**src/rtl/traffic_pkg.sv**
```systemverilog
// ---------------------------------------------------------------------------
// traffic_pkg
// Shared definitions for the traffic-density interface between the sensor
// block and the adaptive signal controller.
//   DENS_NONE / DENS_LOW / DENS_MED / DENS_HIGH : 2-bit density codes
//   classify_density()                          : window count -> density code
// ---------------------------------------------------------------------------
package traffic_pkg;

    localparam logic [1:0] DENS_NONE = 2'b00;
    localparam logic [1:0] DENS_LOW  = 2'b01;
    localparam logic [1:0] DENS_MED  = 2'b10;
    localparam logic [1:0] DENS_HIGH = 2'b11;

    // Thresholds are tested lowest first, so a count is placed in the
    // highest band whose threshold it reaches.
    function automatic logic [1:0] classify_density(
        input int unsigned count,
        input int unsigned th_low,
        input int unsigned th_med,
        input int unsigned th_high
    );
        if (count < th_low) begin
            return DENS_NONE;
        end else if (count < th_med) begin
            return DENS_LOW;
        end else if (count < th_high) begin
            return DENS_MED;
        end
        return DENS_HIGH;
    endfunction

endpackage

```
**src/rtl/det_channel.sv**
```systemverilog
// ---------------------------------------------------------------------------
// det_channel
// One loop-detector channel: two-flop synchroniser, debounce filter and a
// saturating arrival counter.
// Ports:
//   clk, reset : clock, synchronous active-high reset
//   det        : raw asynchronous detector level (1 = vehicle over loop)
//   clear      : zero the arrival counter on this edge (window boundary)
//   arrival    : high in the cycle whose edge accepts a filtered 0->1 change
//   count      : arrivals counted since the last clear, saturating
// ---------------------------------------------------------------------------
module det_channel #(
    parameter int unsigned DEBOUNCE_CYCLES = 8,
    parameter int unsigned CNT_W           = 8
) (
    input  logic             clk,
    input  logic             reset,
    input  logic             det,
    input  logic             clear,
    output logic             arrival,
    output logic [CNT_W-1:0] count
);

    localparam int unsigned      STAB_W    = $clog2(DEBOUNCE_CYCLES + 1);
    localparam logic [STAB_W-1:0] STAB_LAST = STAB_W'(DEBOUNCE_CYCLES - 1);
    localparam logic [CNT_W-1:0]  CNT_MAX   = '1;

    logic              s1;
    logic              s2;
    logic              level;
    logic [STAB_W-1:0] stab;
    logic              accept;

    // The stability counter holds the number of mismatching cycles already
    // seen; the edge that would make it DEBOUNCE_CYCLES accepts the change.
    assign accept  = (s2 != level) && (stab == STAB_LAST);
    assign arrival = accept && s2;

    always_ff @(posedge clk) begin
        if (reset) begin
            s1    <= 1'b0;
            s2    <= 1'b0;
            level <= 1'b0;
            stab  <= '0;
            count <= '0;
        end else begin
            s1 <= det;
            s2 <= s1;

            if (s2 == level) begin
                stab <= '0;
            end else if (accept) begin
                level <= s2;
                stab  <= '0;
            end else begin
                stab <= stab + STAB_W'(1);
            end

            // An arrival coinciding with clear belongs to the closing window;
            // the top level folds it into that window's count.
            if (clear) begin
                count <= '0;
            end else if (arrival && (count != CNT_MAX)) begin
                count <= count + CNT_W'(1);
            end
        end
    end

endmodule

```
**src/rtl/traffic_density_sensor.sv**
```systemverilog
// ---------------------------------------------------------------------------
// traffic_density_sensor
// Counts vehicle arrivals on four approaches over a fixed window and
// publishes a registered 2-bit density code per approach.
// Build option: define DENSITY_HYST_EN to add downward hysteresis on the
// published codes (a drop needs two consecutive lower windows).
// Ports:
//   clk, reset                       : clock, synchronous active-high reset
//   det_north/south/east/west        : raw asynchronous loop detectors
//   sensor_north/south/east/west     : registered density codes
//   sample_valid                     : one-cycle pulse, high in the first cycle
//                                      the new codes are visible
// sample_valid is a pure strobe: no ready, the consumer must take the codes
// while it is high or read the held codes any time before the next strobe.
// ---------------------------------------------------------------------------
module traffic_density_sensor
    import traffic_pkg::*;
#(
    parameter int unsigned WINDOW_CYCLES   = 1000,
    parameter int unsigned DEBOUNCE_CYCLES = 8,
    parameter int unsigned CNT_W           = 8,
    parameter int unsigned TH_LOW          = 3,
    parameter int unsigned TH_MED          = 6,
    parameter int unsigned TH_HIGH         = 10
) (
    input  logic       clk,
    input  logic       reset,
    input  logic       det_north,
    input  logic       det_south,
    input  logic       det_east,
    input  logic       det_west,
    output logic [1:0] sensor_north,
    output logic [1:0] sensor_south,
    output logic [1:0] sensor_east,
    output logic [1:0] sensor_west,
    output logic       sample_valid
);

    localparam int unsigned      WIN_W    = $clog2(WINDOW_CYCLES);
    localparam logic [WIN_W-1:0] WIN_LAST = WIN_W'(WINDOW_CYCLES - 1);
    localparam logic [CNT_W-1:0] CNT_MAX  = '1;

    logic [WIN_W-1:0] win_cnt;
    logic             win_end;
    logic [3:0]       det_raw;
    logic [3:0]       arrival;
    logic [CNT_W-1:0] count     [4];
    logic [CNT_W-1:0] count_eff [4];
    logic [1:0]       cls       [4];
    logic [1:0]       next_code [4];
    logic [1:0]       code      [4];

    assign det_raw = {det_west, det_east, det_south, det_north};
    assign win_end = (win_cnt == WIN_LAST);

    for (genvar g = 0; g < 4; g++) begin : g_ch
        det_channel #(
            .DEBOUNCE_CYCLES (DEBOUNCE_CYCLES),
            .CNT_W           (CNT_W)
        ) u_ch (
            .clk     (clk),
            .reset   (reset),
            .det     (det_raw[g]),
            .clear   (win_end),
            .arrival (arrival[g]),
            .count   (count[g])
        );
    end

    // Classify with any arrival on this same edge included, saturating.
    always_comb begin
        for (int i = 0; i < 4; i++) begin
            count_eff[i] = count[i];
            if (arrival[i] && (count[i] != CNT_MAX)) begin
                count_eff[i] = count[i] + CNT_W'(1);
            end
            cls[i] = classify_density(32'(count_eff[i]), TH_LOW, TH_MED, TH_HIGH);
        end
    end

`ifdef DENSITY_HYST_EN
    // Classification of the previous window, per approach.
    logic [1:0] hist [4];

    always_comb begin
        for (int i = 0; i < 4; i++) begin
            next_code[i] = code[i];
            if (cls[i] >= code[i]) begin
                next_code[i] = cls[i];
            end else if (hist[i] < code[i]) begin
                // Two windows in a row below the output: settle on the higher.
                next_code[i] = (cls[i] > hist[i]) ? cls[i] : hist[i];
            end
        end
    end

    always_ff @(posedge clk) begin
        if (reset) begin
            for (int i = 0; i < 4; i++) hist[i] <= DENS_NONE;
        end else if (win_end) begin
            for (int i = 0; i < 4; i++) hist[i] <= cls[i];
        end
    end
`else
    always_comb begin
        for (int i = 0; i < 4; i++) next_code[i] = cls[i];
    end
`endif

    always_ff @(posedge clk) begin
        if (reset) begin
            win_cnt      <= '0;
            sample_valid <= 1'b0;
            for (int i = 0; i < 4; i++) code[i] <= DENS_NONE;
        end else begin
            sample_valid <= win_end;
            if (win_end) begin
                win_cnt <= '0;
                for (int i = 0; i < 4; i++) code[i] <= next_code[i];
            end else begin
                win_cnt <= win_cnt + WIN_W'(1);
            end
        end
    end

    assign sensor_north = code[0];
    assign sensor_south = code[1];
    assign sensor_east  = code[2];
    assign sensor_west  = code[3];

endmodule

```
**config.mk**
```make
export PLATFORM = ihp-sg13g2
export DESIGN_NAME = traffic_density_sensor
export DESIGN_NICKNAME = d
export VERILOG_FILES = /design/src/rtl/traffic_pkg.sv /design/src/rtl/det_channel.sv /design/src/rtl/traffic_density_sensor.sv
export SDC_FILE = /design/constraint.sdc
export NUM_CORES = 1
export LEC_CHECK = 0
export ABC_AREA = 1
export BUFFER_PORTS_ARGS = -buffer_cell sg13g2_buf_2
export CORE_MARGIN = 24
export CORE_UTILIZATION = 25
export CTS_CLUSTER_DIAMETER = 40
export DETAILED_ROUTE_END_ITERATION = 8
export HOLD_SLACK_MARGIN = 0.02
export PLACE_DENSITY_LB_ADDON = 0.25
export SLEW_MARGIN = 20
export SYNTH_ARGS = -nofsm -noshare
export SYNTH_HDL_FRONTEND = slang
export SYNTH_SLANG_ARGS = --single-unit
```
**constraint.sdc**
```tcl
create_clock -name clk -period 3.13 [get_ports clk]
set_input_delay 0.1565 -clock clk [delete_from_list [all_inputs] [get_ports clk]]
set_output_delay 0.1565 -clock clk [all_outputs]
set_load 0.01 [all_outputs]
```
==> impl_metrics.tcl, run 1 <==
set metrics [dict create \
    number_of_buffers_added_on_ports 14 \
    layoutNonFillerInstCount 572 \
    cts_num_sinks 79 \
    synth.top_cells.by_area "dfrbpq_1 55%, nand2_1 9.4%, nor2_1 5.8%" \
    grt_max_degree 17 \
    yosysUniqueCellTypes 31 \
    placed_cells 550 \
    crit_path_end_kind "register" \
    clock_tree.buffer_depth 2 \
    firstDrtPassIters 4 \
    metal4RoutedLength_um 60 \
    p_leak_nw 1203 \
    ratio_of_routed_vias_to_standard_cells 4.928 \
    drv_fanout 1 \
    route.detailed.wl_per_inst_um 16.77 \
    route.layer.metal2.wl_mm 5.448 \
    report.power.total_w 0.002499 \
    detail_route.wirelength_mm 9.590 \
    grt_pass1_wl_mm 16.10 \
    tightestPinTransition_ns 0.2442 \
    via_count 2819 \
    fin_tns_setup_ns 0 \
    die_width_um 215.5 \
    r2r-start "win_cnt[0]" \
    synth.yosys.seq_area_share_pct 55.17 \
    critical_path.top_delay_family "simple AND/OR/NAND/NOR gates" \
    mean_syn_cell_area_um2 15.38 \
    post-route-period-util_pct 44.27 \
    place_congestion 0.4400 \
    path_buf_inv 3 \
    nets 579 \
    cp_data_arrival_time_ns 1.56 \
    clk_root_buffer_cell "buf_8" \
    cpPeakStageDelay_ns 0.20 \
    skew_ns 0.002958 \
    detail_route.iter0.violations 91 \
    global_router_s_overall_resource_usage_pct 3.100 \
    design.portCount 15 \
    route.detailed.drc 0 \
    worst_hold_slack_ns 0.1543 \
    antenna_cells 0 \
    yosysTopAreaCellShare_pct 55.17 \
    synth_ff_type "dfrbpq_1" \
    placement_rows 43 \
    maximum_resistive_drop_on_vdd_uv 2742 \
    setup.worst_path.start "win_cnt[0]" \
    hpwl_after_dpl_mm 7.417 \
    yosys_warnings 1 \
    cts_tree "built" \
    rsz_0062_raised_after_global_routing "false" \
    gr-total-overflow 0 \
    min_path_type "input port to register" \
    insertion_delay_to_the_later_sink_of_the_worst_skew_pair_ns 0.30 \
    floorplan.die.height_um 215.5 \
    core-area_um2 27150 \
    areaGrowthSynthToFinish_pct 21.47 \
    slew_headroom_pct 90.26 \
    critPathLaunchType "register" \
    synth_area_leader_cell "dfrbpq_1" \
    fmax_ghz 0.7218 \
    worstSetupPathType "register to register" \
    cts-htree-levels 4 \
    grt_pass1_vias 2963 \
    post_cts_resize_count 0 \
    start_util_pct 25.84 \
    clk_pin_slew_worst_paths_ns 0.03 \
    hold_path.startpoint "reset" \
    maxCapViolations 0 \
    postRouteAntennaNets 0 \
    nWellTaps 0 \
    design.die.area_um2 46440 \
    period_needed_ns 1.386 \
    timing_hold_violations_final 0 \
    pwr_density_cell_nw_per_um2 293.3 \
    status "complete, but fails checks" \
    ys_ff_latch 79 \
    violations_in_the_final_reports "max-fanout violations" \
    required_arrival_time_at_the_worst_endpoint_ns 3.30 \
    antenna_found_initial 0 \
    netlist_instances 456 \
    path_max_fanout 8 \
    cpMaxStageDelayCell "buf_1" \
    cts_made_buffers 17 \
    critical_path.cell_chain "nand2_1, inv_1, nand2_2, nor2_1, nand4_1, nand2_1, buf_1, buf_1, nor2_1" \
    wl_metal3_mm 4.081 \
    final_layout_size_suffix_gt1_share_pct 12.06 \
    setup_violations 0 \
    report.final.slew_viol_count 0 \
    synth.cell_area_um2 7014 \
]
==> synth_stat cells (2+ instances only) <==
cell / instances
a21oi_1: 17
and2_1: 2
and3_1: 4
buf_2: 4
buf_4: 2
dfrbpq_1: 79
inv_1: 55
inv_2: 2
nand2_1: 91
nand2_2: 17
nand2b_1: 15
nand2b_2: 2
nand3_1: 23
nand4_1: 6
nor2_1: 56
nor2_2: 9
nor2b_1: 17
nor2b_2: 2
nor3_1: 23
nor3_2: 3
o21ai_1: 10
xnor2_1: 8
==> state kept, by name, indices dropped and copies added (netlist names) <==
register,cells
g_ch.u_ch.s2,4
g_ch.u_ch.level,4
g_ch.u_ch.count,32
g_ch.u_ch.s1,4
win_cnt,10
code,8
sample_valid,1
g_ch.u_ch.stab,16
==> through the flow <==
stage               setup slack [ns]  util (%)  area (µm²)
floorplan                      1.942         -        7581
global placement               1.703     28.36        7700
detailed placement             1.704     28.36        7700
CTS                            1.696     31.38        8520
global route                   1.561     31.38        8520
finish                         1.745     31.38        8520
==> tightest hold or removal path, cell delays in order <==
cell and delay (ns):
buf_2 0.09, nor2_2 0.08, nand2_1 0.05, nand2_1 0.04
==> layout by cell type (no fill, tap or decap), types with 6 or more instances in the layout <==
| cell type | Yosys | routed |
|---|---|---|
| nand2_1 | 91 | 91 |
| dfrbpq_1 | 79 | 79 |
| tiehi | 1 | 79 |
| inv_1 | 55 | 56 |
| nor2_1 | 56 | 56 |
| nand3_1 | 23 | 23 |
| nor3_1 | 23 | 23 |
| nand2_2 | 17 | 17 |
| a21oi_1 | 17 | 17 |
| nor2b_1 | 17 | 17 |
| buf_16 | 0 | 16 |
| nand2b_1 | 15 | 15 |
| buf_2 | 4 | 14 |
| o21ai_1 | 10 | 10 |
| nor2_2 | 9 | 9 |
| buf_1 | 1 | 9 |
| xnor2_1 | 8 | 8 |
| nand4_1 | 6 | 6 |
==> layout make-up <==
type | count | area, µm²
multi-input cells | 310 | 2722
clock buffers | 17 | 749.3
inverters | 59 | 342.9
flip-flops and latches | 79 | 3870
fillers | 1801 | 18630
clock inverters | 1 | 5.443
repair buffers | 27 | 257.6
tie cells | 79 | 573.4
==> cell families after synthesis <==
group                  count (synthesis)  synth area share, %
AO/OA/AOI/OAI                         29                3.880
XOR/XNOR                               9                1.862
buffers and inverters                 66                5.923
flip-flops                            79                55.17
other                                  1               0.1035
AND/OR/NAND/NOR                      272                33.06
==> report_power, final <==
part | total [W] | internal [W] | switching [W]
sequential | 0.00138 | 0.00138 | 0.00000281
combinational | 0.0000354 | 0.0000109 | 0.0000244
clock | 0.00108 | 0.000764 | 0.000319
==> layer usage <==
| metal | track usage [%] | up-vias | part of all wire [%] |
|---|---|---|---|
| Metal4 | 0 | 0 | 0.63 |
| Metal3 | 5.196 | 8 | 43 |
| Metal1 | - | 1649 | - |
| Metal2 | 7.435 | 1162 | 57 |
| Metal5 | 0 | - | 0 |
==> final timing paths <==
kind	end	slack, ns	cells past startpoint
min	code[0][0]	0.15	4
min reg2reg	g_ch[0].u_ch.s2	0.26	1
max	g_ch[0].u_ch.count[1]	1.74	9
max reg2reg	g_ch[0].u_ch.count[1]	1.74	9
==> what timing repair did <==
item                                   CTS  global route
hold buffers                             4             0
endpoints found under the hold margin    4             0
setup buffers                            0             0
Power figures use the tool's default switching activity.
==> run 2, diff against run 1 <==
- clock period: 3.13 -> 1.4 ns (I/O delays scaled with it)
==> impl_metrics.tcl, run 2 (synthesized netlist as in run 1, its figures left out) <==
set metrics [dict create \
    hold_path.startpoint "g_ch[1].u_ch.s1" \
    grt_max_degree 17 \
    grt_pass1_vias 3052 \
    hpwl_after_dpl_mm 7.521 \
    reg.largest.list "g_ch.u_ch.count (32), g_ch.u_ch.stab (16), win_cnt (10)" \
    slew_headroom_pct 90.28 \
    detail_route.wirelength_mm 10.44 \
    floorplan.die.height_um 215.5 \
    worst_hold_slack_ns 0.2568 \
    global_router_s_overall_resource_usage_pct 3.195 \
    clock_power_share_pct 43.3 \
    number_of_buffers_added_on_ports 14 \
    maximum_resistive_drop_on_vdd_uv 8671 \
    areaGrowthSynthToFinish_pct 28.30 \
    path_max_fanout 3 \
    required_arrival_time_at_the_worst_endpoint_ns 1.57 \
    fmax_ghz 0.7360 \
    finalInstanceArea_um2 8999 \
    design.portCount 15 \
    design.die.area_um2 46440 \
    critPathLaunchType "register" \
    route.detailed.wl_per_inst_um 16.76 \
    postPlaceCellArea_um2 7784 \
    route.layer.metal2.wl_mm 6.151 \
    placed_cells 557 \
    cpPeakStageDelay_ns 0.19 \
    rsz_0062_raised_after_global_routing "true" \
    postRouteAntennaNets 0 \
    cts_made_buffers 17 \
    net-switching-power_w 0.0007797 \
    p_seq_share_pct 55.1 \
    internal-power_w 0.004820 \
    layout.filler_cells 1789 \
    area.sequential_um2 3877 \
    clk_pin_slew_worst_paths_ns 0.03 \
    period_needed_ns 1.359 \
    r2r-start "g_ch[1].u_ch.stab[0]" \
    crit_path_end_kind "register" \
    gr-total-overflow 0 \
    die_width_um 215.5 \
    maxCapViolations 0 \
    combined_area_of_the_multi_input_logic_cells_um2 2765 \
    cts_num_sinks 79 \
    most-common-layout-cells "90 x nand2_1, 79 x tiehi, 75 x dfrbpq_1, 56 x inv_1, 55 x nor2_1" \
    commonest_non_fill_non_tap_cell_in_the_layout "nand2_1" \
    core-area_um2 27150 \
    antenna_found_initial 0 \
    cpMaxStageDelayCell "dfrbpq_2" \
    clk_root_buffer_cell "buf_8" \
    start_util_pct 25.84 \
    path_common_cell "buf_1" \
    insertion_delay_to_the_later_sink_of_the_worst_skew_pair_ns 0.30 \
    violations_in_the_final_reports "max-fanout violations" \
    fin_tns_setup_ns 0 \
    detail_route.iter0.violations 67 \
    setup_violations 0 \
    report.final.slew_viol_count 0 \
    via_count 3024 \
    min_path_type "register to register" \
    ratio_of_routed_vias_to_standard_cells 4.854 \
    post-route-period-util_pct 97.05 \
    firstDrtPassIters 4 \
    combPwrFrac_pct 1.6 \
    report.power.total_w 0.005601 \
    nets 630 \
    setup.worst_path.start "g_ch[1].u_ch.stab[0]" \
    final_layout_size_suffix_gt1_share_pct 13.64 \
    pwr_density_cell_nw_per_um2 622.4 \
    critical_path.top_delay_family "buffers and inverters" \
    register_ranked_first_by_flip_flop_count "g_ch.u_ch.count" \
    skew_ns 0.006308 \
    cts-htree-levels 4 \
    nWellTaps 0 \
    critical_path.cell_chain "nand2_2, buf_1, buf_1, buf_1, buf_1, buf_1, buf_1, buf_1, buf_1, buf_1, buf_1, buf_1, buf_1, buf_1, inv_1, nor3_2" \
    power.switching_fraction_pct 13.92 \
    largest_register_ffs 32 \
    metal4RoutedLength_um 70 \
    cts_tree "built" \
    antenna_cells 0 \
    drv_fanout 1 \
    clock_tree.buffer_depth 2 \
    status "complete, but fails checks" \
    timing_hold_violations_final 0 \
    p_leak_nw 1175 \
    worstSetupPathType "register to register" \
    grt_pass1_wl_mm 16.66 \
    route.detailed.drc 0 \
    wl_metal3_mm 4.219 \
    tightestPinTransition_ns 0.2437 \
    path_buf_inv 14 \
    layoutNonFillerInstCount 623 \
    cp_data_arrival_time_ns 1.53 \
    placement_rows 43 \
    place_congestion 0.4390 \
]
==> run 2: cell count changes in the layout (fill, tap and decap cells not counted), moves of 3 or more <==
cell,previous run,this run
nor3_2,3,8
nor3_1,23,18
dfrbpq_2,0,4
buf_4,0,3
buf_1,9,53
dfrbpq_1,79,75
==> run 2: per-layer routing <==
layer	vias to the layer above	GRT usage [%]	share of wire [%]
Metal1	1751	-	-
Metal2	1256	7.964	59
Metal3	17	5.121	40
Metal4	0	0	0.67
Metal5	-	0	0
==> run 2: per-stage QoR <==
stage	utilization [%]	worst slack, ns
final	33.15	0.04124
after global routing	33.15	-0.06351
after CTS	31.81	0.06378
after detailed placement	28.67	0.08626
after global placement	28.67	0.09584
after floorplan	-	0.2119
==> run 2: power groups by stage <==
stage	clock network [W]	registers, W	logic, W
4_1_cts	0.00250	0.00308	0.0000870
3_5_place_dp	0	0.00311	0.0000767
5_1_grt	0.00259	0.00308	0.000105
3_3_place_gp	0	0.00311	0.0000764
6_report	0.00243	0.00308	0.0000899
2_1_floorplan	0	0.00311	0.0000564
==> run 2: layout make-up <==
class | count | share of cell area [%]
Tie cell | 79 | 6.371
Multi-Input combinational cell | 310 | 30.73
Sequential cell | 79 | 43.08
Inverter | 59 | 3.810
Clock buffer | 17 | 8.327
Timing Repair Buffer | 78 | 7.621
Clock inverter | 1 | 0.06048
==> run 2: repair_timing <==
| action | 4_1_cts | 5_1_grt |
|---|---|---|
| hold buffers | 6 | 0 |
| gates resized for setup | 0 | 13 |
| hold endpoints to repair | 5 | 0 |
| setup endpoints to repair | 0 | 27 |
| setup buffers | 0 | 42 |
==> run 2: path summary, 6_finish.rpt <==
kind	to	slack, ns	cells past startpoint
setup reg to reg	g_ch[1].u_ch.stab[1]	0.04	16
setup / recovery	g_ch[1].u_ch.stab[1]	0.04	16
hold / removal	g_ch[1].u_ch.s2	0.26	1
hold reg to reg	g_ch[1].u_ch.s2	0.26	1
==> run 2: worst register-to-register path, delay by kind of cell (launching register included) <==
kind / cells / stage delay (ns)
DFF: 1 / 0.19
buffers and inverters: 14 / 0.92
and+or+nand+nor: 2 / 0.13
